<file path="config.mk">
export PLATFORM = ihp-sg13g2
export DESIGN_NAME = i2c_bus_cond_det_flat
export DESIGN_NICKNAME = d
export VERILOG_FILES = /design/src/rtl/i2c_bus_cond_det_if.sv /design/src/rtl/i2c_bus_cond_det.sv /design/src/flat_wrapper.sv
export SDC_FILE = /design/constraint.sdc
export NUM_CORES = 1
export LEC_CHECK = 0
export ABC_AREA = 1
export BUFFER_PORTS_ARGS = -buffer_cell sg13g2_buf_2
export CORE_AREA = 18 18 81 84
export CTS_BUF_LIST = sg13g2_buf_16
export DETAILED_ROUTE_END_ITERATION = 16
export DIE_AREA = 0 0 99 102
export GPL_ROUTABILITY_DRIVEN = 0
export PLACE_DENSITY = 0.58
export SLEW_MARGIN = 20
export SYNTH_ARGS = -nofsm -noshare
export SYNTH_HDL_FRONTEND = slang
export SYNTH_SLANG_ARGS = --single-unit
</file>
<file path="constraint.sdc">
create_clock -name clk_i -period 0.8 [get_ports clk_i]
set_input_delay 0.16 -clock clk_i [delete_from_list [all_inputs] [get_ports clk_i]]
set_output_delay 0.16 -clock clk_i [all_outputs]
set_load 0.01 [all_outputs]
</file>
<file path="src/rtl/i2c_bus_cond_det_if.sv">
// Pad-side and event-side signals of the I2C bus-condition detector.
// master drives pads and enable; slave is the detector itself.
interface i2c_bus_cond_det_if;
    logic en;
    logic scl_i;
    logic sda_i;
    logic scl_f;
    logic sda_f;
    logic scl_rise;
    logic scl_fall;
    logic start_det;
    logic rstart_det;
    logic stop_det;
    logic bus_busy;
    logic timeout;

    modport master (
        output en, scl_i, sda_i,
        input  scl_f, sda_f, scl_rise, scl_fall, start_det, rstart_det, stop_det,
               bus_busy, timeout
    );

    modport slave (
        input  en, scl_i, sda_i,
        output scl_f, sda_f, scl_rise, scl_fall, start_det, rstart_det, stop_det,
               bus_busy, timeout
    );
endinterface

</file>
<file path="src/rtl/i2c_bus_cond_det.sv">
// Synchronise and glitch-filter SCL/SDA, then decode START/rSTART/STOP and SCL edges.
// Define I2C_BUS_TIMEOUT_EN to add the SCL-stuck-low timeout that releases bus_busy.
module i2c_bus_cond_det #(
    parameter int unsigned       SYNC_STAGES = 2,
    parameter int unsigned       FILT_LEN    = 3,
    parameter int unsigned       TOUT_W      = 16,
    parameter logic [TOUT_W-1:0] TOUT_CYC    = 16'd50000
) (
    input logic               clk_i,
    input logic               rst,
    i2c_bus_cond_det_if.slave bus
);

    localparam int unsigned    CntW    = $clog2(FILT_LEN + 1);
    localparam logic [CntW-1:0] FiltMax = CntW'(FILT_LEN);

    logic [SYNC_STAGES-1:0] scl_sync_q, scl_sync_d;
    logic [SYNC_STAGES-1:0] sda_sync_q, sda_sync_d;
    logic [1:0]             sync_out;
    // Bit 0 is SCL, bit 1 is SDA.
    logic [1:0]             filt_q, filt_d;
    logic [1:0]             prev_q, prev_d;
    logic [CntW-1:0]        cnt_q [2];
    logic [CntW-1:0]        cnt_d [2];

    logic scl_rise_q, scl_rise_d;
    logic scl_fall_q, scl_fall_d;
    logic start_q, start_d;
    logic rstart_q, rstart_d;
    logic stop_q, stop_d;
    logic busy_q, busy_d;
    logic timeout_q, timeout_d;
    logic start_c, stop_c, tout_hit;

`ifdef I2C_BUS_TIMEOUT_EN
    logic [TOUT_W-1:0] tout_cnt_q, tout_cnt_d;

    always_comb begin
        tout_cnt_d = '0;
        tout_hit   = 1'b0;
        if (busy_q && !filt_q[0]) begin
            if (tout_cnt_q + TOUT_W'(1) == TOUT_CYC) begin
                tout_hit = 1'b1;
            end else begin
                tout_cnt_d = tout_cnt_q + TOUT_W'(1);
            end
        end
    end

    always_ff @(posedge clk_i) begin
        if (rst || !bus.en) begin
            tout_cnt_q <= '0;
        end else begin
            tout_cnt_q <= tout_cnt_d;
        end
    end
`else
    logic unused_tout;
    assign unused_tout = ^TOUT_CYC;
    assign tout_hit    = 1'b0;
`endif

    assign sync_out = {sda_sync_q[SYNC_STAGES-1], scl_sync_q[SYNC_STAGES-1]};
    assign start_c  = filt_q[0] & prev_q[0] & prev_q[1] & ~filt_q[1];
    assign stop_c   = filt_q[0] & prev_q[0] & ~prev_q[1] & filt_q[1];

    always_comb begin
        scl_sync_d = {scl_sync_q[SYNC_STAGES-2:0], bus.scl_i};
        sda_sync_d = {sda_sync_q[SYNC_STAGES-2:0], bus.sda_i};
        filt_d     = filt_q;
        for (int i = 0; i < 2; i++) begin
            cnt_d[i] = '0;
            if (sync_out[i] != filt_q[i]) begin
                if (cnt_q[i] + CntW'(1) == FiltMax) begin
                    filt_d[i] = sync_out[i];
                end else begin
                    cnt_d[i] = cnt_q[i] + CntW'(1);
                end
            end
        end

        prev_d     = filt_q;
        scl_rise_d = filt_q[0] & ~prev_q[0];
        scl_fall_d = ~filt_q[0] & prev_q[0];
        start_d    = start_c & ~busy_q;
        rstart_d   = start_c & busy_q;
        stop_d     = stop_c;
        timeout_d  = tout_hit;

        busy_d = busy_q;
        if (start_c) begin
            busy_d = 1'b1;
        end else if (stop_c || tout_hit) begin
            busy_d = 1'b0;
        end
    end

    // Disable is treated as reset so re-enabling never produces spurious pulses.
    always_ff @(posedge clk_i) begin
        if (rst || !bus.en) begin
            scl_sync_q <= '1;
            sda_sync_q <= '1;
            filt_q     <= '1;
            prev_q     <= '1;
            cnt_q[0]   <= '0;
            cnt_q[1]   <= '0;
            scl_rise_q <= 1'b0;
            scl_fall_q <= 1'b0;
            start_q    <= 1'b0;
            rstart_q   <= 1'b0;
            stop_q     <= 1'b0;
            busy_q     <= 1'b0;
            timeout_q  <= 1'b0;
        end else begin
            scl_sync_q <= scl_sync_d;
            sda_sync_q <= sda_sync_d;
            filt_q     <= filt_d;
            prev_q     <= prev_d;
            cnt_q[0]   <= cnt_d[0];
            cnt_q[1]   <= cnt_d[1];
            scl_rise_q <= scl_rise_d;
            scl_fall_q <= scl_fall_d;
            start_q    <= start_d;
            rstart_q   <= rstart_d;
            stop_q     <= stop_d;
            busy_q     <= busy_d;
            timeout_q  <= timeout_d;
        end
    end

    assign bus.scl_f      = filt_q[0];
    assign bus.sda_f      = filt_q[1];
    assign bus.scl_rise   = scl_rise_q;
    assign bus.scl_fall   = scl_fall_q;
    assign bus.start_det  = start_q;
    assign bus.rstart_det = rstart_q;
    assign bus.stop_det   = stop_q;
    assign bus.bus_busy   = busy_q;
    assign bus.timeout    = timeout_q;

endmodule

</file>
<file path="src/flat_wrapper.sv">
// flat-port wrapper written by rule: the top's interface ports become plain ports
module i2c_bus_cond_det_flat 
#(
    parameter int unsigned       SYNC_STAGES = 2,
    parameter int unsigned       FILT_LEN    = 3,
    parameter int unsigned       TOUT_W      = 16,
    parameter logic [TOUT_W-1:0] TOUT_CYC    = 16'd50000
)
  (clk_i, rst, bus_en, bus_scl_i, bus_sda_i, bus_scl_f, bus_sda_f, bus_scl_rise, bus_scl_fall, bus_start_det, bus_rstart_det, bus_stop_det, bus_bus_busy, bus_timeout);
  i2c_bus_cond_det_if bus_i ();
  input logic clk_i;
  input logic rst;
  input wire logic [$bits(bus_i.en)-1:0] bus_en;
  input wire logic [$bits(bus_i.scl_i)-1:0] bus_scl_i;
  input wire logic [$bits(bus_i.sda_i)-1:0] bus_sda_i;
  output wire logic [$bits(bus_i.scl_f)-1:0] bus_scl_f;
  output wire logic [$bits(bus_i.sda_f)-1:0] bus_sda_f;
  output wire logic [$bits(bus_i.scl_rise)-1:0] bus_scl_rise;
  output wire logic [$bits(bus_i.scl_fall)-1:0] bus_scl_fall;
  output wire logic [$bits(bus_i.start_det)-1:0] bus_start_det;
  output wire logic [$bits(bus_i.rstart_det)-1:0] bus_rstart_det;
  output wire logic [$bits(bus_i.stop_det)-1:0] bus_stop_det;
  output wire logic [$bits(bus_i.bus_busy)-1:0] bus_bus_busy;
  output wire logic [$bits(bus_i.timeout)-1:0] bus_timeout;
  assign bus_i.en = bus_en;
  assign bus_i.scl_i = bus_scl_i;
  assign bus_i.sda_i = bus_sda_i;
  assign bus_scl_f = bus_i.scl_f;
  assign bus_sda_f = bus_i.sda_f;
  assign bus_scl_rise = bus_i.scl_rise;
  assign bus_scl_fall = bus_i.scl_fall;
  assign bus_start_det = bus_i.start_det;
  assign bus_rstart_det = bus_i.rstart_det;
  assign bus_stop_det = bus_i.stop_det;
  assign bus_bus_busy = bus_i.bus_busy;
  assign bus_timeout = bus_i.timeout;
  i2c_bus_cond_det #(.SYNC_STAGES(SYNC_STAGES), .FILT_LEN(FILT_LEN), .TOUT_W(TOUT_W), .TOUT_CYC(TOUT_CYC)) u_core (.clk_i(clk_i), .rst(rst), .bus(bus_i));
endmodule
</file>
# Word level (Yosys, flattened, before mapping)
# Memory sizes are Yosys's and may differ from the RTL's.
# Cells that the tools add are included.
# totals
ff_bits	14
ram_bits	4
out_inout_bits	9
wordCells	50
n_memories	1
# memory_table
name	depth	width	read_ports	rd_clocked_by_memory_dff	write_ports	line_no	rtl
u_core.cnt_q	2	2	2	0	2	i2c_bus_cond_det.sv:23	logic [CntW-1:0] cnt_q [2];
# classes
add_sub_neg	2
eq_ne	4
muxes	11
bitwise	16
n_reduce_logical	5
# ops
cell	count
two-way mux 2 bit	6
bitwise AND 1 bit	9
two-way mux 1 bit	5
NOT 1 bit	5
adder 2 x 1 -> 2 bit (second input constant)	2
equality test 2 bit (second input constant)	2
AND reduction 2 bit	2
inequality test 1 bit	2
bitwise OR 1 bit	2
nonzero test 2 bit	1
logical NOT 1 bit	1
logical OR 1 bit	1

# Logic depth before layout (Yosys ltp)
# Gate-level depths: netlist (run 1).
# An unclocked memory read counts as a cell.
# logic_depth
ltp_word	6
ltp_mapped	5
depth_no_buf	5

# Worst setup path before layout (run 1)
# Ideal clock, no wire load.
# synth_timing
path_type	register -> register
start	reg u_core.filt_q[0]
end	reg u_core.rstart_q (netlist: u_core.bus.rstart_det)
setup_ns	0.121
arrival_ns	0.489
path_slack_ns	0.190
path_stages_with_launch	5
n_path_buf	0
synth_period_minus_slack_ns	0.610
cell_sequence	dfrbpq_1 -> nand2_1 -> nor2b_1 -> nand2_2 -> nor2_1
# synth_via
elab_chain_cells	4
# synth_lines
element	line_no	rtl
from (decl)	i2c_bus_cond_det.sv:21	logic [1:0] filt_q, filt_d;
from (signal assigned)	i2c_bus_cond_det.sv:117	filt_q <= filt_d;
bitwise AND 1 bit (3 in series)	i2c_bus_cond_det.sv:64	assign start_c = filt_q[0] & prev_q[0] & prev_q[1] & ~filt_q[1];
bitwise AND 1 bit	i2c_bus_cond_det.sv:86	rstart_d = start_c & busy_q;
to (signal assigned)	i2c_bus_cond_det.sv:124	rstart_q <= rstart_d;
to (decl)	i2c_bus_cond_det.sv:29	logic rstart_q, rstart_d;
# No other way between the ends.
# A chain may end at the register's enable or synchronous reset.

# Final worst setup path (run 1)
# layout_timing
start	reg u_core.filt_q[0]
end	reg u_core.start_q (netlist: u_core.bus.start_det)
# layout_via
elab_chain_cells	4
# layout_lines
element	line_no	rtl
bitwise AND 1 bit (3 in series)	i2c_bus_cond_det.sv:64	
bitwise AND 1 bit	i2c_bus_cond_det.sv:85	start_d = start_c & ~busy_q;
to (signal assigned)	i2c_bus_cond_det.sv:123	start_q <= start_d;
to (decl)	i2c_bus_cond_det.sv:28	logic start_q, start_d;
# No other way between the ends.

==> reports/metrics.yaml, run 1 <==
detailed_routing:
  routed_wl_mm: 1.628
  route.vias.total: 444
  wire_per_inst_um: 15.36
  vias_per_cell: 4.189
  first_iter_violations: 13
  drc: 0
  dr.pass1.iters: 2
  ant_nets: 0
clock_network:
  post_cts_resized: 0
  insertion_delay_ns: 0.13
  cts_setup_buffers: 0
  cts.clk_slew.worst_paths_ns: 0.02
  htreeDepth: 2
  clock-root-buffer: "buf_16"
  cts_tree: "built"
  clock_path_buffers: 2
  numClockSinks: 18
  cts_made_buffers: 5
  cts_hold_repair.buffers: 0
die:
  die_h_um: 102
  dieArea_um2: 10100
  nWellTaps: 0
  io_pins: 14
  start_util_pct: 32.49
  core_um2: 4010
  rows: 17
  die_x_um: 99
sta:
  setup_viol: 0
  hold_viol: 0
  worst_pin_slew_ns: 0.1136
  slew_headroom_pct: 95.47
  fin_worst_skew_ns: 0.0004684
  max_freq_mhz: 1522
  setup_tns_ns: 0
  period_share_pct: 82.13
  period_needed_ns: 0.6571
  fin_ws_ns: 0.1429
  rsz0062_at_grt: "no"
  slew_violations: 0
  whs_ns: 0.1916
  drv_fanout: 0
critical_path:
  cp_max_fo: 5
  path_cells: "nand2_1 -> nor2b_1 -> nand2_2 -> nor2_1"
  r2r-start: "u_core.filt_q[0]"
  path_class: "register to register"
  r2r_slack_ns: 0.14
  worst_ep_arrival_time_ns: 0.67
  rr_endpoint: "u_core.bus.start_det"
  crit_path_start: "u_core.filt_q[0]"
  slowest_stage: "dfrbpq_1"
  r2r_cells: 4
  endpoint: "u_core.bus.start_det"
  cp.required_ns: 0.81
  cp-start-kind: "register"
  endpoint_kind: "register"
  critPathMaxStageDelay_ns: 0.23
logic_synthesis:
  synth_top_area_share_pct: 67.69
  yosysMostFrequentCell: "dfrbpq_1"
  synth_area_um2: 1303
  synth_ff_type: "dfrbpq_1"
  yosys.area.top_type: "dfrbpq_1"
  avgSynthCellArea_um2: 18.61
  ys_seq_elements: 18
  synth_area_leaders: "dfrbpq_1, nand2_1, nor2_1"
  synth_cell_types: 16
  yosysWarnings: 1
  ys_seq_area_share_pct: 67.69
  yosys-top-cells-count: "dfrbpq_1, nand2_1, inv_1, nor2_1"
  syn_inst: 70
placement:
  dpl.hpwl_mm: 1.280
  pre_cts_ws_ns: 0.08765
  numPortBuffers: 12
global_routing:
  antenna_found_initial: 0
  grt_max_degree: 7
  grt_pass1_wl_mm: 2.750
  overflow: 0
  first_global_vias: 484
  track_usage_pct: 2.701
layout:
  multi_input_area_um2: 328.4
  area_growth_pct: 36.07
  drive_gt1_share_pct: 21.70
  post-route-util_pct: 44.21
  regArea_um2: 881.8
  final_nets: 111
  n_antenna_cell: 0
  nFillCells: 250
power:
  p_leak_nw: 149.4
  vdd_drop_max_v: 0.01146
  swShare_pct: 13.09
  p_seq_share_pct: 48.6
  power_frac_comb_pct: 1.4
  power.total_mw: 2.417
  intPower_mw: 2.101
  power_density_nw_per_um2: 1364
  p_switching_uw: 316.4
  p_clk_share_pct: 50.0
min_path:
  hold_start: "bus_scl_i"
  hold_class: "input pin to register"
run:
  cap_violations: 0
outcome:
  status: "finished clean"
sequential cells by signal (all words and copies together) (netlist names):
| register | count |
|---|---|
| u_core.cnt_q | 4 |
| u_core.filt_q | 2 |
| u_core.prev_q | 2 |
| u_core.scl_sync_q | 2 |
| u_core.sda_sync_q | 2 |
| u_core.bus.bus_busy | 1 |
| u_core.bus.rstart_det | 1 |
| u_core.bus.scl_fall | 1 |
| u_core.bus.scl_rise | 1 |
| u_core.bus.start_det | 1 |
| u_core.bus.stop_det | 1 |
final cells by class:
type,count,area share (%)
inverters,11,3.992
multi-input cells,38,18.53
clock buffers,5,12.79
tie cells,19,7.779
flip-flops and latches,18,49.74
repair buffers,13,6.551
clock inverters,2,0.6141
metal layers:
layer / track usage, % / part of all wire (%) / up-vias / routed length, um
Metal1: - / - / 274 / -
Metal2: 6.394 / 55 / 168 / 898
Metal3: 4.571 / 45 / 2 / 728
Metal4: 0 / 0.12 / 0 / 2
Metal5: 0 / 0 / - / 0
metrics by stage:
step                instances  instance area [um^2]
finish                    106                  1773
global route              106                  1773
CTS                       106                  1773
detailed placement         99                  1535
global placement           99                  1535
floorplan                  87                  1426
how the worst min path moves through the flow:
stage                           endpoint  slack, ns  cells past startpoint
CTS                 u_core.sda_sync_q[0]       0.19                      2
floorplan            u_core.bus.scl_rise       0.25                      1
finish              u_core.scl_sync_q[0]       0.19                      2
global placement    u_core.scl_sync_q[1]       0.26                      1
detailed placement  u_core.scl_sync_q[1]       0.26                      1
global route        u_core.scl_sync_q[0]       0.20                      2
layout by cell type, fill, tap and decap left out, drive strengths merged:
master and instances:
nand3 4, nor2 10, nand2 13, buf 18, xor2 2, tielo 1, nand2b 4, inv 13
nor3 1, nor2b 2, tiehi 18, o21ai 2, dfrbpq 18
cells by family (layout without fill, tap and decap cells):
| logic type | after synthesis | after routing | synth area share (%) |
|---|---|---|---|
| compound gates | 2 | 2 | 1.393 |
| buf+inv | 12 | 31 | 5.989 |
| simple gates | 34 | 34 | 21.59 |
| flops | 18 | 18 | 67.69 |
| xor+xnor | 2 | 2 | 2.228 |
| other cells | 2 | 19 | 1.114 |
critical path: cells and delay by family (launching register included):
family / cells / cell delay [ns]
and+or+nand+nor: 4 / 0.32
DFF: 1 / 0.23
power by group through the flow:
| stage | clock network [mW] | registers, mW | logic [mW] |
|---|---|---|---|
| 2_1_floorplan | 0 | 1.18 | 0.0226 |
| 3_3_place_gp | 0 | 1.18 | 0.0315 |
| 3_5_place_dp | 0 | 1.18 | 0.0318 |
| 4_1_cts | 1.23 | 1.18 | 0.0320 |
| 5_1_grt | 1.27 | 1.18 | 0.0383 |
| 6_report | 1.21 | 1.18 | 0.0328 |
Note: power is estimated with default switching activity, not from simulation.
==> run 2: changes to the inputs <==
--- a/config.mk
+++ b/config.mk
@@ -5,14 +5,14 @@
 export SDC_FILE = /design/constraint.sdc
 export NUM_CORES = 1
 export LEC_CHECK = 0
-export ABC_AREA = 1
+export ABC_AREA = 0
 export BUFFER_PORTS_ARGS = -buffer_cell sg13g2_buf_2
 export CORE_AREA = 18 18 81 84
 export CTS_BUF_LIST = sg13g2_buf_16
 export DETAILED_ROUTE_END_ITERATION = 16
 export DIE_AREA = 0 0 99 102
 export GPL_ROUTABILITY_DRIVEN = 0
-export PLACE_DENSITY = 0.58
+export PLACE_DENSITY = 0.56
 export SLEW_MARGIN = 20
 export SYNTH_ARGS = -nofsm -noshare
 export SYNTH_HDL_FRONTEND = slang
==> reports/metrics.yaml, run 2 <==
critical_path:
  r2r-start: "u_core.filt_q[0]"
  path_class: "register to output port"
  endpoint: "bus_scl_f"
  crit_path_start: "u_core.filt_q[0]"
  endpoint_kind: "output port"
  cp.required_ns: 0.64
  r2r_cells: 3
  worst_ep_arrival_time_ns: 0.55
  rr_endpoint: "u_core.cnt_q[0][0]"
  r2r_slack_ns: 0.10
  cp-start-kind: "register"
  cp_max_fo: 6
sta:
  slew_violations: 0
  slew_headroom_pct: 93.54
  fin_worst_skew_ns: 0.0006132
  setup_viol: 0
  max_freq_mhz: 1401
  setup_tns_ns: 0
  rsz0062_at_grt: "no"
  hold_viol: 0
  drv_fanout: 0
  period_needed_ns: 0.7139
  worst_pin_slew_ns: 0.1619
  period_share_pct: 89.24
logic_synthesis:
  synth_area_leaders: "dfrbpq_1, nand2b_1, mux2_1"
  yosys.area.top_type: "dfrbpq_1"
  synth_area_um2: 1250
  yosysMostFrequentCell: "dfrbpq_1"
  synth_top_area_share_pct: 70.54
  synth_ff_type: "dfrbpq_1"
  ys_seq_elements: 18
  yosysWarnings: 1
  avgSynthCellArea_um2: 22.32
  yosys-top-cells-count: "dfrbpq_1, nand2b_1, nor2b_1, nor3_1, inv_1"
  synth_cell_types: 21
  syn_inst: 56
  ys_seq_area_share_pct: 70.54
die:
  nWellTaps: 0
  io_pins: 14
  die_x_um: 99
  core_um2: 4010
  die_h_um: 102
  start_util_pct: 31.18
  rows: 17
  dieArea_um2: 10100
layout:
  drive_gt1_share_pct: 20.83
  final_nets: 101
  largest_reg_flops: 4
  stdcell_count: 96
  n_antenna_cell: 0
  layout_common_cells: "dfrbpq_1, tiehi, buf_2"
  area_growth_pct: 40.49
  largest_register: "u_core.cnt_q"
global_routing:
  track_usage_pct: 2.941
  antenna_found_initial: 0
  grt_max_degree: 8
  first_global_vias: 490
  overflow: 0
  grt_pass1_wl_mm: 2.966
detailed_routing:
  dr.pass1.iters: 4
  route.vias.total: 440
  vias_per_cell: 4.583
  wire_per_inst_um: 18.79
  drc: 0
  ant_nets: 0
  first_iter_violations: 13
  routed_wl_mm: 1.804
power:
  p_switching_uw: 326.8
  p_seq_share_pct: 48.4
  power_frac_comb_pct: 1.5
  intPower_mw: 2.103
  vdd_drop_max_v: 0.005494
  power_density_nw_per_um2: 1384
  swShare_pct: 13.45
  p_clk_share_pct: 50.2
  p_leak_nw: 151.4
  power.total_mw: 2.430
clock_network:
  numClockSinks: 18
  cts.clk_slew.worst_paths_ns: 0.02
  cts_made_buffers: 5
  cts_tree: "built"
  insertion_delay_ns: 0.13
  cts_setup_buffers: 0
  clock-root-buffer: "buf_16"
  cts_hold_repair.buffers: 0
  htreeDepth: 2
  clock_path_buffers: 2
placement:
  placed_cells: 89
  numPortBuffers: 12
  dpl.hpwl_mm: 1.393
min_path:
  hold_class: "input pin to register"
run:
  cap_violations: 0
outcome:
  status: "finished clean"
-- run 2: cell count changes after synthesis, moves of 2 or more --
cell | before | now
and2_1 | 0 | 2
inv_1 | 9 | 3
inv_4 | 2 | 0
mux2_1 | 0 | 2
nand2_1 | 10 | 1
nand2_2 | 3 | 1
nand2b_1 | 4 | 8
nand3_1 | 4 | 1
nor2_1 | 9 | 1
nor2b_1 | 2 | 4
nor3_1 | 1 | 4
xnor2_1 | 0 | 2
xor2_1 | 2 | 0
-- run 2: cell type report --
class / count / area (um^2)
clock buffers: 5 / 226.8
clock inverters: 2 / 10.89
fillers: 245 / 2253
inverters: 3 / 16.33
multi-input cells: 32 / 337.5
flip-flops and latches: 18 / 881.8
tie cells: 19 / 137.9
repair buffers: 17 / 145.2
-- run 2: critical path, stage by stage, from the launching register on --
cell and delay [ns]:
dfrbpq_1 0.23, buf_1 0.11, buf_2 0.09
-- run 2: metrics by stage --
stage / hold slack (ns) / instance area (um^2) / setup WS (ns) / util [%]
after floorplan: 0.2377 / 1374 / 0.1259 / -
after global placement: 0.2526 / 1511 / 0.03204 / 37.69
after detailed placement: 0.2547 / 1511 / 0.02268 / 37.69
after CTS: 0.1832 / 1749 / 0.06316 / 43.62
after global routing: 0.1924 / 1756 / 0.03374 / 43.80
final: 0.1862 / 1756 / 0.08606 / 43.80
-- run 2: worst min path at each step --
stage                         start              endpoint  slack (ns)  cells past startpoint
2_1_floorplan    u_core.cnt_q[0][0]    u_core.cnt_q[0][0]        0.24                      1
3_3_place_gp     u_core.cnt_q[0][2]    u_core.cnt_q[0][2]        0.25                      1
3_5_place_dp   u_core.scl_sync_q[0]  u_core.scl_sync_q[1]        0.25                      1
4_1_cts                   bus_scl_i  u_core.scl_sync_q[0]        0.18                      2
5_1_grt                   bus_scl_i  u_core.scl_sync_q[0]        0.19                      2
6_report                  bus_scl_i  u_core.scl_sync_q[0]        0.19                      2
-- run 2: kinds of logic (layout without fill, tap and decap cells) --
family	count (synthesis)	count (layout)	synth area share, %
muxes	2	2	2.903
other	2	19	1.161
buffers and inverters	4	27	1.887
and+or+nand+nor	25	25	18.72
AOI/OAI and AO/OA	3	3	2.467
xor gates and xnor gates	2	2	2.322
DFF	18	18	70.54
-- run 2: power by group through the flow --
stage | clock, mW | sequential (mW) | combinational (mW)
6_report | 1.22 | 1.18 | 0.0354
5_1_grt | 1.28 | 1.18 | 0.0412
4_1_cts | 1.24 | 1.18 | 0.0337
3_5_place_dp | 0 | 1.18 | 0.0337
3_3_place_gp | 0 | 1.18 | 0.0331
2_1_floorplan | 0 | 1.18 | 0.0215
-- run 2: metal layers --
metal,track usage (%),vias up,wire length [um],share of wire [%]
Metal4,0,0,8,0.44
Metal3,4.608,4,824,46
Metal1,-,255,-,-
Metal5,0,-,0,0
Metal2,7.428,181,970,54
-- run 2: repair_timing --
action / 4_1_cts / 5_1_grt
endpoints found under the setup margin: 0 / 1
gates resized for setup: 0 / 1
endpoints found under the hold margin: 0 / 0
==> run 3: changes to the inputs <==
==> constraint.sdc (replaced) <==
create_clock -name clk_i -period 0.8 [get_ports clk_i]
set_input_delay 0.08 -clock clk_i [delete_from_list [all_inputs] [get_ports clk_i]]
set_output_delay 0.08 -clock clk_i [all_outputs]
set_load 0.01 [all_outputs]
==> reports/metrics.yaml, run 3 (same netlist as run 2, synthesis figures left out) <==
global_routing:
  track_usage_pct: 2.691
  grt_max_degree: 8
  antenna_found_initial: 0
  first_global_vias: 450
  grt_pass1_wl_mm: 2.692
  overflow: 0
sta:
  period_needed_ns: 0.6784
  slew_headroom_pct: 93.03
  rsz0062_at_grt: "no"
  max_freq_mhz: 1474
  worst_pin_slew_ns: 0.1749
  setup_viol: 0
  period_share_pct: 84.80
  setup_tns_ns: 0
  fin_ws_ns: 0.1216
  fin_worst_skew_ns: 0.0003457
  hold_viol: 0
  whs_ns: 0.1101
  drv_fanout: 0
  slew_violations: 0
clock_network:
  cts_tree: "built"
  clock-root-buffer: "buf_16"
  cts_setup_buffers: 0
  clock_path_buffers: 2
  cts.clk_slew.worst_paths_ns: 0.02
  insertion_delay_ns: 0.13
  numClockSinks: 18
  htreeDepth: 2
  cts_hold_repair.buffers: 0
  cts_made_buffers: 5
placement:
  dpl-instance-area_um2: 1490
  pre_cts_ws_ns: 0.08720
  dpl.hpwl_mm: 1.253
  numPortBuffers: 12
critical_path:
  slowest_stage: "dfrbpq_2"
  worst_ep_arrival_time_ns: 0.68
  cp_max_fo: 7
  cp.required_ns: 0.81
  path_cells: "nand3_1 -> a21o_1 -> a21oi_1"
  path_class: "register to register"
  endpoint_kind: "register"
  critPathMaxStageDelay_ns: 0.21
  cp-start-kind: "register"
  crit_family: "flip-flops"
  cp_num_buf_inv: 0
layout:
  n_antenna_cell: 0
  drive_gt1_share_pct: 21.51
  area_growth_pct: 38.32
  largest_register: "u_core.cnt_q"
  final_nets: 98
  largest_reg_flops: 4
  nFillCells: 245
  mostFrequentLayoutCell: "tiehi"
  layout_common_cells: "tiehi, dfrbpq_1, buf_2"
  final_design_area_no_fill_um2: 1729
min_path:
  hold_class: "input pin to register"
detailed_routing:
  wire_per_inst_um: 17.88
  vias_per_cell: 4.344
  routed_wl_mm: 1.663
  ant_nets: 0
  dr.pass1.iters: 2
  first_iter_violations: 7
  route.vias.total: 404
  drc: 0
outcome:
  status: "finished clean"
die:
  io_pins: 14
  rows: 17
  start_util_pct: 31.18
  die_h_um: 102
  dieArea_um2: 10100
  nWellTaps: 0
  core_um2: 4010
  die_x_um: 99
power:
  p_leak_nw: 153.0
  vdd_drop_max_v: 0.01394
  power_density_nw_per_um2: 1399
run:
  cap_violations: 0
run 3: path summary, 6_finish.rpt:
path / startpoint / to / slack, ns / depth (start not counted)
hold reg to reg: u_core.cnt_q[0][0] / u_core.cnt_q[0][0] / 0.25 / 1
setup / recovery: u_core.filt_q[0] / u_core.bus.bus_busy / 0.12 / 3
setup reg to reg: u_core.filt_q[0] / u_core.bus.bus_busy / 0.12 / 3
hold / removal: bus_scl_i / u_core.scl_sync_q[0] / 0.11 / 2
run 3: area by class of cell:
| cell class | count | area, um^2 | share of cell area, % |
|---|---|---|---|
| clock inverter | 2 | 10.89 | 0.6296 |
| timing repair buffer | 14 | 123.4 | 7.135 |
| tie | 19 | 137.9 | 7.975 |
| inverter | 3 | 16.33 | 0.9444 |
| clock buffer | 5 | 226.8 | 13.12 |
| multi-input combinational | 32 | 330.2 | 19.10 |
| sequential | 18 | 883.6 | 51.10 |
run 3: metrics by stage:
stage	total power [mW]	cells	utilization (%)
finish	2.418	93	43.12
detailed placement	1.216	86	37.15
global placement	1.215	86	37.15
global route	2.481	93	43.12
floorplan	1.204	73	-
CTS	2.440	93	43.08
run 3: per-layer routing:
layer	vias to the layer above	track usage, %	wire length, um
Metal1	250	-	-
Metal2	154	6.441	906
Metal3	0	4.496	757
Metal4	0	0	0
Metal5	-	0	0
run 3: power breakdown:
part / total (mW) / internal (mW) / switching [mW]
logic: 0.0338 / 0.0132 / 0.0206
registers: 1.18 / 1.17 / 0.00121
clock network: 1.21 / 0.915 / 0.294
total: 2.42 / 2.10 / 0.316
run 3: timing repair:
| action | in CTS | in global routing |
|---|---|---|
| resized for setup | 0 | 1 |
| endpoints found under the hold margin | 0 | 0 |
| endpoints found under the setup margin | 0 | 1 |
